--- config.mk ---
export PLATFORM = ihp-sg13g2
export DESIGN_NAME = fetch_queue_flat
export DESIGN_NICKNAME = d
export VERILOG_FILES = /design/src/rtl/fetch_queue_if.sv /design/src/rtl/fetch_queue.sv /design/src/flat_wrapper.sv
export SDC_FILE = /design/constraint.sdc
export NUM_CORES = 1
export LEC_CHECK = 0
export CAP_MARGIN = 20
export CORE_MARGIN = 20
export CORE_UTILIZATION = 65
export CTS_BUF_LIST = sg13g2_buf_8
export DETAILED_ROUTE_END_ITERATION = 8
export DONT_BUFFER_PORTS = 1
export PLACE_DENSITY = 0.85
export SYNTH_ARGS = -nofsm -noshare
export SYNTH_HDL_FRONTEND = slang
export SYNTH_SLANG_ARGS = --single-unit
--- constraint.sdc ---
create_clock -name clk -period 2.7 [get_ports clk]
set_input_delay 0.135 -clock clk [delete_from_list [all_inputs] [get_ports clk]]
set_output_delay 0.135 -clock clk [all_outputs]
set_load 0.005 [all_outputs]
--- src/rtl/fetch_queue_if.sv ---
// Fetch-queue bus: instruction-memory port, Decode redirect and the head-entry handshake.
interface fetch_queue_if #(
  parameter int unsigned ADDR_W  = 32,
  parameter int unsigned INSTR_W = 32
);
  logic [ADDR_W-1:0]  imem_addr;
  logic [INSTR_W-1:0] imem_rdata;
  logic               redirect_en;
  logic [ADDR_W-1:0]  redirect_pc;
  logic               id_ready;
  logic               id_valid;
  logic [ADDR_W-1:0]  id_pc;
  logic [INSTR_W-1:0] id_instr;

  modport master (
    output imem_addr, id_valid, id_pc, id_instr,
    input  imem_rdata, redirect_en, redirect_pc, id_ready
  );

  modport slave (
    input  imem_addr, id_valid, id_pc, id_instr,
    output imem_rdata, redirect_en, redirect_pc, id_ready
  );
endinterface

--- src/rtl/fetch_queue.sv ---
// Instruction-fetch PC plus a {pc, instr} FIFO feeding Decode; redirects flush and reload the PC.
// Optional macro FETCH_QUEUE_STATS_EN adds stall/redirect counters.
module fetch_queue #(
  parameter int unsigned       DEPTH    = 4,
  parameter int unsigned       ADDR_W   = 32,
  parameter int unsigned       INSTR_W  = 32,
  parameter logic [ADDR_W-1:0] RESET_PC = '0
) (
  input  logic          clk,
  input  logic          reset,
  fetch_queue_if.master bus
`ifdef FETCH_QUEUE_STATS_EN
  ,
  output logic [31:0]   stat_stall_cycles,
  output logic [31:0]   stat_redirects
`endif
);

  localparam int unsigned PTR_W = (DEPTH > 1) ? $clog2(DEPTH) : 1;
  localparam int unsigned CNT_W = PTR_W + 1;
  localparam logic [INSTR_W-1:0] NOP = INSTR_W'(32'h0000_0013);

  logic [ADDR_W-1:0]  pc_q, pc_d;
  logic [PTR_W-1:0]   wr_ptr_q, wr_ptr_d;
  logic [PTR_W-1:0]   rd_ptr_q, rd_ptr_d;
  logic [CNT_W-1:0]   count_q, count_d;
  logic [ADDR_W-1:0]  pc_mem_q    [DEPTH];
  logic [INSTR_W-1:0] instr_mem_q [DEPTH];
  logic               full_c, pop_c, push_c;

  // Next-state: redirect flushes everything; otherwise a full queue may still push when it pops.
  always_comb begin
    full_c   = (count_q == CNT_W'(DEPTH));
    pop_c    = (count_q != '0) & bus.id_ready & ~bus.redirect_en;
    push_c   = ~bus.redirect_en & (~full_c | pop_c);
    pc_d     = pc_q;
    wr_ptr_d = wr_ptr_q;
    rd_ptr_d = rd_ptr_q;
    count_d  = count_q;
    if (bus.redirect_en) begin
      pc_d     = bus.redirect_pc & ~ADDR_W'(3);
      wr_ptr_d = '0;
      rd_ptr_d = '0;
      count_d  = '0;
    end else begin
      if (push_c) begin
        pc_d     = pc_q + ADDR_W'(4);
        wr_ptr_d = wr_ptr_q + PTR_W'(1);
      end
      if (pop_c) begin
        rd_ptr_d = rd_ptr_q + PTR_W'(1);
      end
      case ({push_c, pop_c})
        2'b10:   count_d = count_q + CNT_W'(1);
        2'b01:   count_d = count_q - CNT_W'(1);
        default: count_d = count_q;
      endcase
    end
  end

  always_ff @(posedge clk) begin
    if (!reset) begin
      pc_q     <= RESET_PC;
      wr_ptr_q <= '0;
      rd_ptr_q <= '0;
      count_q  <= '0;
    end else begin
      pc_q     <= pc_d;
      wr_ptr_q <= wr_ptr_d;
      rd_ptr_q <= rd_ptr_d;
      count_q  <= count_d;
    end
  end

  // Storage needs no reset: count gates visibility of every entry.
  always_ff @(posedge clk) begin
    if (reset && push_c) begin
      pc_mem_q[wr_ptr_q]    <= pc_q;
      instr_mem_q[wr_ptr_q] <= bus.imem_rdata;
    end
  end

  assign bus.imem_addr = pc_q;
  assign bus.id_valid  = (count_q != '0);
  assign bus.id_pc     = bus.id_valid ? pc_mem_q[rd_ptr_q]    : '0;
  assign bus.id_instr  = bus.id_valid ? instr_mem_q[rd_ptr_q] : NOP;

`ifdef FETCH_QUEUE_STATS_EN
  logic [31:0] stall_cnt_q, redir_cnt_q;

  // Saturating event counters.
  always_ff @(posedge clk) begin
    if (!reset) begin
      stall_cnt_q <= '0;
      redir_cnt_q <= '0;
    end else begin
      if (full_c && !pop_c && !bus.redirect_en && (stall_cnt_q != '1)) begin
        stall_cnt_q <= stall_cnt_q + 32'd1;
      end
      if (bus.redirect_en && (redir_cnt_q != '1)) begin
        redir_cnt_q <= redir_cnt_q + 32'd1;
      end
    end
  end

  assign stat_stall_cycles = stall_cnt_q;
  assign stat_redirects    = redir_cnt_q;
`endif

endmodule

--- src/flat_wrapper.sv ---
// flat-port wrapper written by rule: the top's interface ports become plain ports
module fetch_queue_flat 
#(
  parameter int unsigned       DEPTH    = 4,
  parameter int unsigned       ADDR_W   = 32,
  parameter int unsigned       INSTR_W  = 32,
  parameter logic [ADDR_W-1:0] RESET_PC = '0
)
  (clk, reset, bus_imem_addr, bus_id_valid, bus_id_pc, bus_id_instr, bus_imem_rdata, bus_redirect_en, bus_redirect_pc, bus_id_ready);
  fetch_queue_if #(.ADDR_W(ADDR_W), .INSTR_W(INSTR_W)) bus_i ();
  input  logic clk;
  input  logic reset;
  output wire logic [$bits(bus_i.imem_addr)-1:0] bus_imem_addr;
  output wire logic [$bits(bus_i.id_valid)-1:0] bus_id_valid;
  output wire logic [$bits(bus_i.id_pc)-1:0] bus_id_pc;
  output wire logic [$bits(bus_i.id_instr)-1:0] bus_id_instr;
  input wire logic [$bits(bus_i.imem_rdata)-1:0] bus_imem_rdata;
  input wire logic [$bits(bus_i.redirect_en)-1:0] bus_redirect_en;
  input wire logic [$bits(bus_i.redirect_pc)-1:0] bus_redirect_pc;
  input wire logic [$bits(bus_i.id_ready)-1:0] bus_id_ready;
  assign bus_imem_addr = bus_i.imem_addr;
  assign bus_id_valid = bus_i.id_valid;
  assign bus_id_pc = bus_i.id_pc;
  assign bus_id_instr = bus_i.id_instr;
  assign bus_i.imem_rdata = bus_imem_rdata;
  assign bus_i.redirect_en = bus_redirect_en;
  assign bus_i.redirect_pc = bus_redirect_pc;
  assign bus_i.id_ready = bus_id_ready;
  fetch_queue #(.DEPTH(DEPTH), .ADDR_W(ADDR_W), .INSTR_W(INSTR_W), .RESET_PC(RESET_PC)) u_core (.clk(clk), .reset(reset), .bus(bus_i));
endmodule
--- ihp-sg13g2_excerpts/config.mk ---
# Some lines of ihp-sg13g2/config.mk
# The design's config.mk overrides what is set with ?=.
export DONT_USE_CELLS += \
sg13g2_lgcp_1 \
sg13g2_sighold \
sg13g2_slgcp_1 \
sg13g2_dfrbp_2
export CORE_MARGIN ?= 17.5
export PLACE_DENSITY ?= 0.65
export MIN_ROUTING_LAYER    ?= Metal2
export MAX_ROUTING_LAYER    ?= Metal5
--- ihp-sg13g2_excerpts/tech.lef ---
# Some lines of ihp-sg13g2/lef/sg13g2_tech.lef
LAYER Metal2
  TYPE ROUTING ;
  DIRECTION VERTICAL ;
  PITCH 0.48 ;
  WIDTH 0.20 ;
END Metal2
LAYER Metal3
  TYPE ROUTING ;
  DIRECTION HORIZONTAL ;
  PITCH 0.42 ;
  WIDTH 0.20 ;
END Metal3
LAYER Metal4
  TYPE ROUTING ;
  DIRECTION VERTICAL ;
  PITCH 0.48 ;
  WIDTH 0.20 ;
END Metal4
LAYER Metal5
  TYPE ROUTING ;
  DIRECTION HORIZONTAL ;
  PITCH 0.42 ;
  WIDTH 0.20 ;
END Metal5
# Some lines of ihp-sg13g2/lef/sg13g2_stdcell.lef
SITE CoreSite
  CLASS CORE ;
  SIZE 0.48 BY 3.78 ;
END CoreSite
--- ihp-sg13g2_excerpts/setRC.tcl ---
# Some lines of ihp-sg13g2/setRC.tcl
# Resistance in kohm and capacitance in pF, per um of wire. Final timing uses extracted values instead.
set_layer_rc -layer Metal2 -resistance 2.53519E-03 -capacitance 1.69121E-04
set_layer_rc -layer Metal3 -resistance 1.54329E-03 -capacitance 1.82832E-04
set_layer_rc -layer Metal4 -resistance 6.31424E-04 -capacitance 1.66454E-04
set_layer_rc -layer Metal5 -resistance 6.84051E-04 -capacitance 8.57431E-05
set_wire_rc -signal -resistance 2.07259E-03 -capacitance 1.73072E-04
set_wire_rc -clock -resistance 2.48603E-03 -capacitance 1.44812E-04
--- ihp-sg13g2_excerpts/cells.lib ---
/* An excerpt, not the whole library; the values are those that the flow read. Cells: for some kinds
   of gate, the type with the most total area after synthesis of the first run. It also covers part
   of the worst setup path after layout of the first run. Some of that path's arcs have their delay
   table, with only the index points near the path's slews and loads. Of an arc's conditions, only
   those that set its delay on the path are kept. Other cells, attributes and tables are omitted. */
/* ihp-sg13g2/lib/sg13g2_stdcell_typ_1p20V_25C.lib */
library (sg13g2_stdcell_typ_1p20V_25C) {
  delay_model : table_lookup;
  capacitive_load_unit (1,pf);
  leakage_power_unit : "1pW";
  time_unit : "1ns";
  voltage_unit : "1V";
  nom_temperature : 25;
  nom_voltage : 1.2;
  operating_conditions (sg13g2_stdcell_typ_1p20V_25C) {
    process : 1;
    temperature : 25;
    voltage : 1.2;
  }
  lu_table_template (TIMING_DELAY_7x7ds1) {
    variable_1 : input_net_transition;
    variable_2 : total_output_net_capacitance;
  }
  cell (sg13g2_buf_8) {
    area : 23.5872;
    cell_leakage_power : 692.69;
    pin (X) {
      direction : "output";
      function : "A";
      max_capacitance : 2.4;
    }
    pin (A) {
      direction : "input";
      capacitance : 0.00856578;
    }
  }
  cell (sg13g2_dfrbpq_1) {
    area : 48.9888;
    cell_leakage_power : 510.516;
    pin (Q) {
      direction : "output";
      function : "IQ";
      max_capacitance : 0.3;
    }
    pin (CLK) {
      direction : "input";
      capacitance : 0.00276968;
    }
    pin (D) {
      direction : "input";
      capacitance : 0.00141962;
    }
    pin (RESET_B) {
      direction : "input";
      capacitance : 0.00508666;
    }
    ff (IQ,IQN) {
      clear : "RESET_B'";
      clocked_on : "CLK";
      next_state : "D";
    }
  }
  cell (sg13g2_dlygate4sd3_1) {
    area : 16.3296;
    pin (X) {
      direction : "output";
      function : "A";
      max_capacitance : 0.3;
      timing () {
        related_pin : "A";
        timing_sense : positive_unate;
        timing_type : combinational;
        cell_rise (TIMING_DELAY_7x7ds1) {
          index_1 ("0.0186, 0.0966");
          index_2 ("0.0234, 0.039, 0.0648");
          values ( \
            "0.422955, 0.467798, 0.540285", \
            "0.463611, 0.508373, 0.581009" \
          );
        }
      }
    }
    pin (A) {
      direction : "input";
      capacitance : 0.00150175;
    }
  }
  cell (sg13g2_inv_4) {
    area : 10.8864;
    pin (Y) {
      direction : "output";
      function : "!(A)";
      max_capacitance : 1.2;
      timing () {
        related_pin : "A";
        timing_sense : negative_unate;
        timing_type : combinational;
        cell_fall (TIMING_DELAY_7x7ds1) {
          index_1 ("0.174, 0.3294");
          index_2 ("0.001, 0.0936");
          values ( \
            "0.0399339, 0.151627", \
            "0.0498548, 0.202455" \
          );
        }
      }
    }
    pin (A) {
      direction : "input";
      capacitance : 0.0112211;
    }
  }
  cell (sg13g2_mux2_1) {
    area : 18.144;
    cell_leakage_power : 246.339;
    pin (X) {
      direction : "output";
      function : "(!S*A0)+(S*A1)";
      max_capacitance : 0.3;
      timing () {
        related_pin : "S";
        timing_sense : negative_unate;
        timing_type : combinational;
        when : "(A0 * !A1)";
        cell_fall (TIMING_DELAY_7x7ds1) {
          index_1 ("0.174, 0.3294, 0.6408");
          index_2 ("0.001, 0.0234, 0.039");
          values ( \
            "0.193266, 0.259153, 0.295551", \
            "0.223782, 0.289763, 0.326061", \
            "0.268417, 0.334422, 0.370815" \
          );
        }
      }
    }
    pin (A0) {
      direction : "input";
      capacitance : 0.00278055;
    }
    pin (A1) {
      direction : "input";
      capacitance : 0.00288461;
    }
    pin (S) {
      direction : "input";
      capacitance : 0.00505031;
    }
  }
  cell (sg13g2_nand2_2) {
    area : 10.8864;
    pin (Y) {
      direction : "output";
      function : "!(A*B)";
      max_capacitance : 0.6;
      timing () {
        related_pin : "B";
        timing_sense : negative_unate;
        timing_type : combinational;
        cell_fall (TIMING_DELAY_7x7ds1) {
          index_1 ("0.0966, 0.174");
          index_2 ("0.001, 0.0468");
          values ( \
            "0.0573555, 0.170153", \
            "0.0707263, 0.201703" \
          );
        }
      }
    }
    pin (A) {
      direction : "input";
      capacitance : 0.00559162;
    }
    pin (B) {
      direction : "input";
      capacitance : 0.00571313;
    }
  }
  cell (sg13g2_nor3_2) {
    area : 16.3296;
    pin (Y) {
      direction : "output";
      function : "!(A+B+C)";
      max_capacitance : 0.6;
      timing () {
        related_pin : "C";
        timing_sense : negative_unate;
        timing_type : combinational;
        cell_rise (TIMING_DELAY_7x7ds1) {
          index_1 ("0.0966, 0.174, 0.3294");
          index_2 ("0.001, 0.0468, 0.078");
          values ( \
            "0.0695274, 0.282839, 0.420789", \
            "0.0837911, 0.313448, 0.451341", \
            "0.103388, 0.372808, 0.514885" \
          );
        }
      }
    }
    pin (A) {
      direction : "input";
      capacitance : 0.00575969;
    }
    pin (B) {
      direction : "input";
      capacitance : 0.0057518;
    }
    pin (C) {
      direction : "input";
      capacitance : 0.00557185;
    }
  }
}
# Use of the excerpt's cells after synthesis of the first run
[synth_cells_by_type]
columns = ["cell_type", "n", "total_area_um2"]
rows = [
  ["dfrbpq_1", 287, 14059.8],
  ["mux2_1", 242, 4390.8],
  ["buf_8", 48, 1132.2],
  ["nor3_2", 4, 65.3],
  ["nand2_2", 3, 32.7],
  ["inv_4", 1, 10.9],
  ["types not in the excerpt (30)", 396, 5755.1],
  ["all cells", 981, 25446.8],
]

# Cell delays on the worst setup path of the routed design of the first run
# Loads are pin plus wire capacitance. Wire resistance can move a delay away from a plain table lookup.
[layout_launch]
path_kind = "input -> register"
input_arrival_ns = 0.1350
[layout_arcs]
columns = ["cell_type", "pins", "edges", "input_wire_delay_ns", "input_slew_ns", "fanout", "load_pF", "arc_delay_ns"]
rows = [
  ["dlygate4sd3_1", "A to X", "rise to rise", 0.0001, 0.0002, 3, 0.0314, 0.4360],
  ["buf_1", "A to X", "rise to rise", 0.0002, 0.1406, 6, 0.0501, 0.2351],
  ["inv_4", "A to Y", "rise to fall", 0.0022, 0.2090, 7, 0.0436, 0.0976],
  ["nor2_2", "B to Y", "fall to rise", 0.0004, 0.0741, 4, 0.0214, 0.1164],
  ["nand2_2", "B to Y", "rise to fall", 0.0001, 0.1094, 7, 0.0418, 0.1623],
  ["nor3_2", "C to Y", "fall to rise", 0.0008, 0.1406, 7, 0.0525, 0.3244],
  ["buf_2", "A to X", "rise to rise", 0.0011, 0.3531, 8, 0.0626, 0.2551],
  ["buf_2", "A to X", "rise to rise", 0.0006, 0.1362, 2, 0.0181, 0.1326],
  ["buf_1", "A to X", "rise to rise", 0.0002, 0.0504, 8, 0.0661, 0.2472],
  ["mux2_1", "S to X", "rise to fall", 0.0018, 0.2728, 1, 0.0042, 0.2220],
]
[layout_path_end]
t_arrival_ns = 2.3713
required_ns = 2.8622
slack_ns = 0.4908

==> impl_metrics.yaml, run 1 <==
run_status:
  outcome: "complete, no violations"
worst_setup_path:
  reg2reg_from: "u_core.count_q[1]"
  critPathCaptureType: "flop"
  crit_path_start_kind: "input pin"
  r2r_slack_ps: 840
  path_cells: "dlygate4sd3_1 > buf_1 > inv_4 > nor2_2 > nand2_2 > nor3_2 > buf_2 > buf_2 > buf_1 > mux2_1"
  critical_path_required_ps: 2860
  cp_top_family: "buffers and inverters"
  timing.rr.end: "u_core.instr_mem_q[0][28]"
  path_max_fanout: 8
  crit_slowest_cell: "dlygate4sd3_1"
  worstSetupPathType: "in -> reg"
  critical_path_arrival_ps: 2370
  r2r_cells: 8
  crit_buf_inv: 6
  critical_path.max_stage_delay_ps: 440
  crit_path_start: "reset"
routing:
  drtIter0Drc: 358
  via_count: 8089
  drt_first_pass_iters: 4
  drc: 0
  via_per_inst: 5.879
  antenna_left: 0
  wirelength_um: 43780
  wl_per_cell_um: 31.82
global_routing:
  grt_overflow: 0
  grt_usage_pct: 9.976
  grt_max_degree: 26
  grt_pass1_vias: 8865
  antenna_found_initial: 0
  grt_pass1_wl_um: 66360
floorplanning:
  chipWidth_um: 237.9
  fp.dieH_um: 237.9
  rows: 51
  die-area_sq_mm: 0.05658
  start_util_pct: 66.91
  ios: 165
  taps: 0
  core_region_area_sq_mm: 0.03803
synth:
  synth_area_sq_mm: 0.02545
  synthCells: 981
  synthDistinctLibCells: 36
  yosys_register_bits: 287
  yosysSeqAreaShare_pct: 55.25
  synth_flop_cell: "dfrbpq_1"
  yosys_warnings: 1
  synth.avg_cell_area_sq_um: 25.94
worst_hold_path:
  hold_depth: 2
  worstHoldEndpoint: "u_core.bus.imem_addr[2]"
  hold_class: "in -> reg"
  min-delay-start: "bus_redirect_en"
sta:
  setup_viol: 0
  finalCriticalPeriod_ps: 2209
  final_max_slew_viol_count: 0
  max_freq_mhz: 452.7
  hold_ws_ps: 10.52
  maxSlewHeadroom_pct: 77.99
  drv_fanout: 0
  tightest_slew_ps: 551.8
  rsz0062_at_grt: "no"
  final-hold-violation-count: 0
  finalSetupTns_ps: 0
  finClkSkew_ps: 9.191
  finalCritPeriodShare_pct: 81.82
power_and_ir_drop:
  p_leak_uw: 0.7831
  p_per_area_mw_per_mm2: 347.8
  ir_worst_vdd_v: 0.005084
  total_power_uw: 9994
place:
  gp_congestion: 0.5519
  hpwl_um: 32220
  dp_cells: 1262
  dpl-instance-area_sq_mm: 0.02656
  port-buffer-count: 0
cells_and_area:
  syn2layout_area_growth_pct: 12.91
  finalInstanceArea_sq_mm: 0.02873
  nets: 1441
  diodes: 0
  finalNonFillerCells: 1376
  drive_gt1_share_pct: 6.105
clocking:
  worstSkewPairLatency_ps: 290
  clock-sinks: 287
  cts_root_buffer: "buf_8"
  post_cts_resized: 0
  cts_setup_buffers: 0
  cts_tree: "built"
  cts_hold_buf: 59
  cts_max_path_buffers: 3
  cts_htree_levels: 3
  clk_pin_slew_ps: 30
  numCtsBuffers: 45
job:
  cap_violations: 0
[how the worst max path moves through the flow]
stage | end | slack (ps) | cells after the start
6_report | u_core.instr_mem_q[0][28] | 490 | 10
5_1_grt | u_core.instr_mem_q[0][28] | 350 | 10
4_1_cts | u_core.instr_mem_q[0][28] | 300 | 9
3_5_place_dp | u_core.instr_mem_q[0][28] | 790 | 8
3_3_place_gp | u_core.pc_mem_q[1][10] | 910 | 7
2_1_floorplan | u_core.bus.imem_addr[31] | 1510 | 7
[area by class of cell]
type                    count  area [sq um]
flip-flops and latches    287         14060
inverters                  10         59.88
clock inverters             1         5.443
fillers                  1417          9299
clock buffers              49          1156
tie cells                 291          2112
multi-input cells         576          9600
repair buffers            162          1740
[cell usage after synthesis, types with 8 or more instances]
cell      count  area share, %
nor2_1       14           0.40
nand2_1      15           0.43
buf_4        19            1.1
mux2_1      242             17
buf_2        12           0.43
mux4_1       62            9.3
o21ai_1      28            1.0
buf_1        27           0.77
nand3_1      18           0.64
dfrbpq_1    287             55
nor2b_1      65            2.3
inv_1         9           0.19
nand4_1      12           0.51
xor2_1       16           0.91
buf_8        48            4.4
xnor2_1      14           0.80
a21oi_1      30            1.1
nor4_2        8           0.68
[state kept, by name, summed over array words and instances (netlist names), named ones only]
| signal | count |
|---|---|
| u_core.rd_ptr_q | 2 |
| u_core.wr_ptr_q | 2 |
| u_core.instr_mem_q | 128 |
| u_core.count_q | 3 |
| u_core.pc_mem_q | 120 |
| u_core.bus.imem_addr | 30 |
[report_power, final]
part / switching (uW) / internal [uW]
combinational: 307 / 566
sequential: 228 / 6510
clock: 1040 / 1340
total: 1580 / 8410
[cells in the final DEF, fill, tap and decap left out, types with 14 or more instances in the layout]
cell type	count
nand3_1	18
nor2_1	14
xor2_1	16
tiehi	287
mux4_1	62
mux2_1	242
xnor2_1	14
o21ai_1	28
nor2b_1	65
buf_1	91
buf_8	49
a21oi_1	30
nand2_1	15
dlygate4sd3_1	60
dfrbpq_1	287
[logic make-up (layout without fill, tap and decap cells)]
group                     Yosys count  count (layout)  synth area share, %
other                               2             291              0.05704
and+or+nand+nor                   174             174                6.824
DFF                               287             287                55.25
muxes                             308             308                26.85
buffers and inverters             116             222                6.966
xor gates and xnor gates           30              30                1.711
AOI/OAI and AO/OA                  64              64                2.338
[through the flow]
step / util, % / worst slack, ps
after detailed placement: 69.84 / 788.4
final: 75.55 / 490.8
after CTS: 75.43 / 299.5
after global routing: 75.55 / 349.4
after floorplan: - / 1514
after global placement: 69.82 / 909.8
[layer usage]
| metal | part of all wire, % | routed length, um | track usage, % |
|---|---|---|---|
| Metal5 | 0 | 0 | 0 |
| Metal4 | 1.6 | 694 | 0.1524 |
| Metal3 | 43 | 18910 | 15.45 |
| Metal2 | 55 | 24170 | 25.39 |
(Power assumes the default switching activity.)
==> inputs of run 2 (changes only) <==
--- a/config.mk
+++ b/config.mk
@@ -5,13 +5,14 @@
 export SDC_FILE = /design/constraint.sdc
 export NUM_CORES = 1
 export LEC_CHECK = 0
+export ABC_AREA = 1
 export CAP_MARGIN = 20
 export CORE_MARGIN = 20
-export CORE_UTILIZATION = 65
+export CORE_UTILIZATION = 63
 export CTS_BUF_LIST = sg13g2_buf_8
 export DETAILED_ROUTE_END_ITERATION = 8
 export DONT_BUFFER_PORTS = 1
-export PLACE_DENSITY = 0.85
+export PLACE_DENSITY = 0.83
 export SYNTH_ARGS = -nofsm -noshare
 export SYNTH_HDL_FRONTEND = slang
 export SYNTH_SLANG_ARGS = --single-unit
==> constraint.sdc (replaced) <==
create_clock -name clk -period 2.08 [get_ports clk]
set_input_delay 0.104 -clock clk [delete_from_list [all_inputs] [get_ports clk]]
set_output_delay 0.104 -clock clk [all_outputs]
set_load 0.005 [all_outputs]
==> impl_metrics.yaml, run 2 <==
run_status:
  outcome: "finished with violations"
  violations: "negative setup slack"
floorplanning:
  ios: 165
  taps: 0
  start_util_pct: 65.11
  die-area_sq_mm: 0.05699
  core_region_area_sq_mm: 0.03822
  chipWidth_um: 238.7
  rows: 51
  fp.dieH_um: 238.7
global_routing:
  grt_usage_pct: 11.22
  grt_max_degree: 34
  grt_pass1_wl_um: 77760
  antenna_found_initial: 0
  grt_pass1_vias: 11770
  grt_overflow: 0
power_and_ir_drop:
  p_per_area_mw_per_mm2: 424.9
  p_leak_uw: 0.6972
  ir_worst_vdd_v: 0.02811
  total_power_uw: 12720
sta:
  finalCritPeriodShare_pct: 107.1
  tightest_slew_ps: 283.5
  drv_fanout: 0
  finClkSkew_ps: 8.395
  final-hold-violation-count: 0
  max_freq_mhz: 449.0
  final_max_slew_viol_count: 0
  setup_slack_ps: -147.2
  setup_viol: 7
  hold_ws_ps: 2.799
  finalCriticalPeriod_ps: 2227
  maxSlewHeadroom_pct: 88.69
  rsz0062_at_grt: "yes"
worst_setup_path:
  crit_path_start_kind: "flop"
  critical_path_arrival_ps: 2390
  critPathCaptureType: "flop"
  timing.rr.end: "u_core.bus.imem_addr[31]"
  r2r_slack_ps: -150
  critical_path.max_stage_delay_ps: 190
  crit_top_cell: "nor3_2"
  path_cells: "nand3_1 > nor3_2 > nand4_1 > nor3_2 > nand4_1 > nor3_2 > nand4_1 > nor3_2 > nand4_1 > buf_2 > nor3_2 > buf_8 > nand3_1 > nand2_1 > nand3_1 > nand2_1"
  critical_path_required_ps: 2240
  path_max_fanout: 5
  worstSetupPathType: "reg -> reg"
  r2r_cells: 16
  cp_top_family: "simple AND/OR/NAND/NOR gates"
  crit_buf_inv: 2
  reg2reg_from: "u_core.bus.imem_addr[4]"
  crit_slowest_cell: "nand4_1"
cells_and_area:
  diodes: 0
  largest_register_ffs: 128
  final_cell_mix: "o21ai_1, tiehi, dfrbpq_1"
  top_register: "u_core.instr_mem_q"
  nets: 2157
  drive_gt1_share_pct: 4.254
  syn2layout_area_growth_pct: 20.32
  final_common_cell: "o21ai_1"
  fillers: 1600
routing:
  drc: 0
  antenna_left: 0
  wirelength_um: 49880
  via_count: 12010
  drtIter0Drc: 662
  via_per_inst: 5.741
  wl_per_cell_um: 23.84
  drt_first_pass_iters: 4
worst_hold_path:
  hold_class: "in -> reg"
  min-delay-start: "bus_redirect_en"
  hold_depth: 2
  worstHoldEndpoint: "u_core.bus.imem_addr[2]"
clocking:
  numCtsBuffers: 45
  cts_root_buffer: "buf_8"
  cts_max_path_buffers: 3
  clk_pin_slew_ps: 30
  cts_htree_levels: 3
  worstSkewPairLatency_ps: 290
  cts_tree: "built"
  clock-sinks: 287
synth:
  synthCells: 1605
  yosys-top-cells-count: "o21ai_1, dfrbpq_1, nand2_1, a21oi_1, inv_1"
  synthDistinctLibCells: 22
  yosysSeqAreaShare_pct: 56.51
  synthTopCellsByArea: "dfrbpq_1, o21ai_1, nand2_1"
  netlist.area_leader.share_pct: 56.51
  synth_flop_cell: "dfrbpq_1"
  yosysMostFrequentCell: "o21ai_1"
  synth_area_sq_mm: 0.02488
  yosys_register_bits: 287
  yosys.area.top_type: "dfrbpq_1"
  yosys_warnings: 1
  synth.avg_cell_area_sq_um: 15.50
place:
  port-buffer-count: 0
  gp_congestion: 0.5658
  hpwl_um: 36790
job:
  cap_violations: 0
run 2: changes by cell type in the layout (fill, tap and decap cells not counted), moves of 23 or more:
cell / before / now
mux4_1: 62 / 0
a22oi_1: 5 / 28
o21ai_1: 28 / 335
nand2_1: 15 / 279
nand3_1: 18 / 84
mux2_1: 242 / 0
inv_1: 10 / 143
nor2b_1: 65 / 2
nand2b_1: 4 / 129
buf_1: 91 / 184
a21oi_1: 30 / 144
run 2: logic make-up after synthesis:
group / count (synthesis) / synth area share [%]
AO/OA/AOI/OAI: 511 / 18.88
XOR/XNOR: 7 / 0.4084
buffers and inverters: 265 / 6.680
flip-flops: 287 / 56.51
other: 2 / 0.05834
AND/OR/NAND/NOR: 533 / 17.47
run 2: layout make-up:
type | count | area, sq um | share of cell area, %
clock buffer | 49 | 1156 | 3.860
clock inverter | 1 | 5.443 | 0.01818
inverter | 145 | 798.3 | 2.667
multi-input combinational | 1051 | 9170 | 30.63
sequential | 287 | 14070 | 46.98
tie | 291 | 2112 | 7.054
timing repair buffer | 268 | 2633 | 8.793
run 2: worst max-delay path by stage:
stage               slack [ps]                  endpoint  cells past startpoint                    start
floorplan                 -270  u_core.bus.imem_addr[31]                     14  u_core.bus.imem_addr[3]
global placement            30  u_core.bus.imem_addr[31]                     14  u_core.bus.imem_addr[4]
global route              -320  u_core.bus.imem_addr[26]                     17  u_core.bus.imem_addr[3]
CTS                        -70  u_core.bus.imem_addr[28]                     14  u_core.bus.imem_addr[4]
finish                    -150  u_core.bus.imem_addr[31]                     16  u_core.bus.imem_addr[4]
detailed placement         -60  u_core.bus.imem_addr[28]                     14  u_core.bus.imem_addr[4]
run 2: what timing repair did:
action,4_1_cts,5_1_grt
gates resized for setup,1,11
setup endpoints to repair,5,12
pin swaps,5,7
endpoints found under the hold margin,132,0
hold buffers,62,0
setup buffers,6,7
run 2: power breakdown:
part           internal (uW)  switching, uW  total (uW)
clock                   1740           1360        3100
combinational            446            556        1000
sequential              8380            238        8620
run 2: routing by layer:
layer | wire length, um | vias to the layer above | track usage, %
Metal3 | 21490 | 328 | 17.20
Metal4 | 1929 | 3 | 0.1441
Metal1 | - | 6225 | -
Metal5 | 15 | - | 0
Metal2 | 26440 | 5454 | 28.77
run 2: stage by stage:
stage	cells	instance area (sq um)	setup TNS (ps)	util (%)	worst slack, ps
floorplan	1894	26990	-1484	-	-271.1
global placement	1969	27620	0	72.28	29.21
detailed placement	1969	27620	-133.8	72.28	-58.83
CTS	2087	29840	-188.5	78.09	-68.60
global route	2092	29940	-1800	78.34	-318.2
finish	2092	29940	-728.2	78.34	-147.2
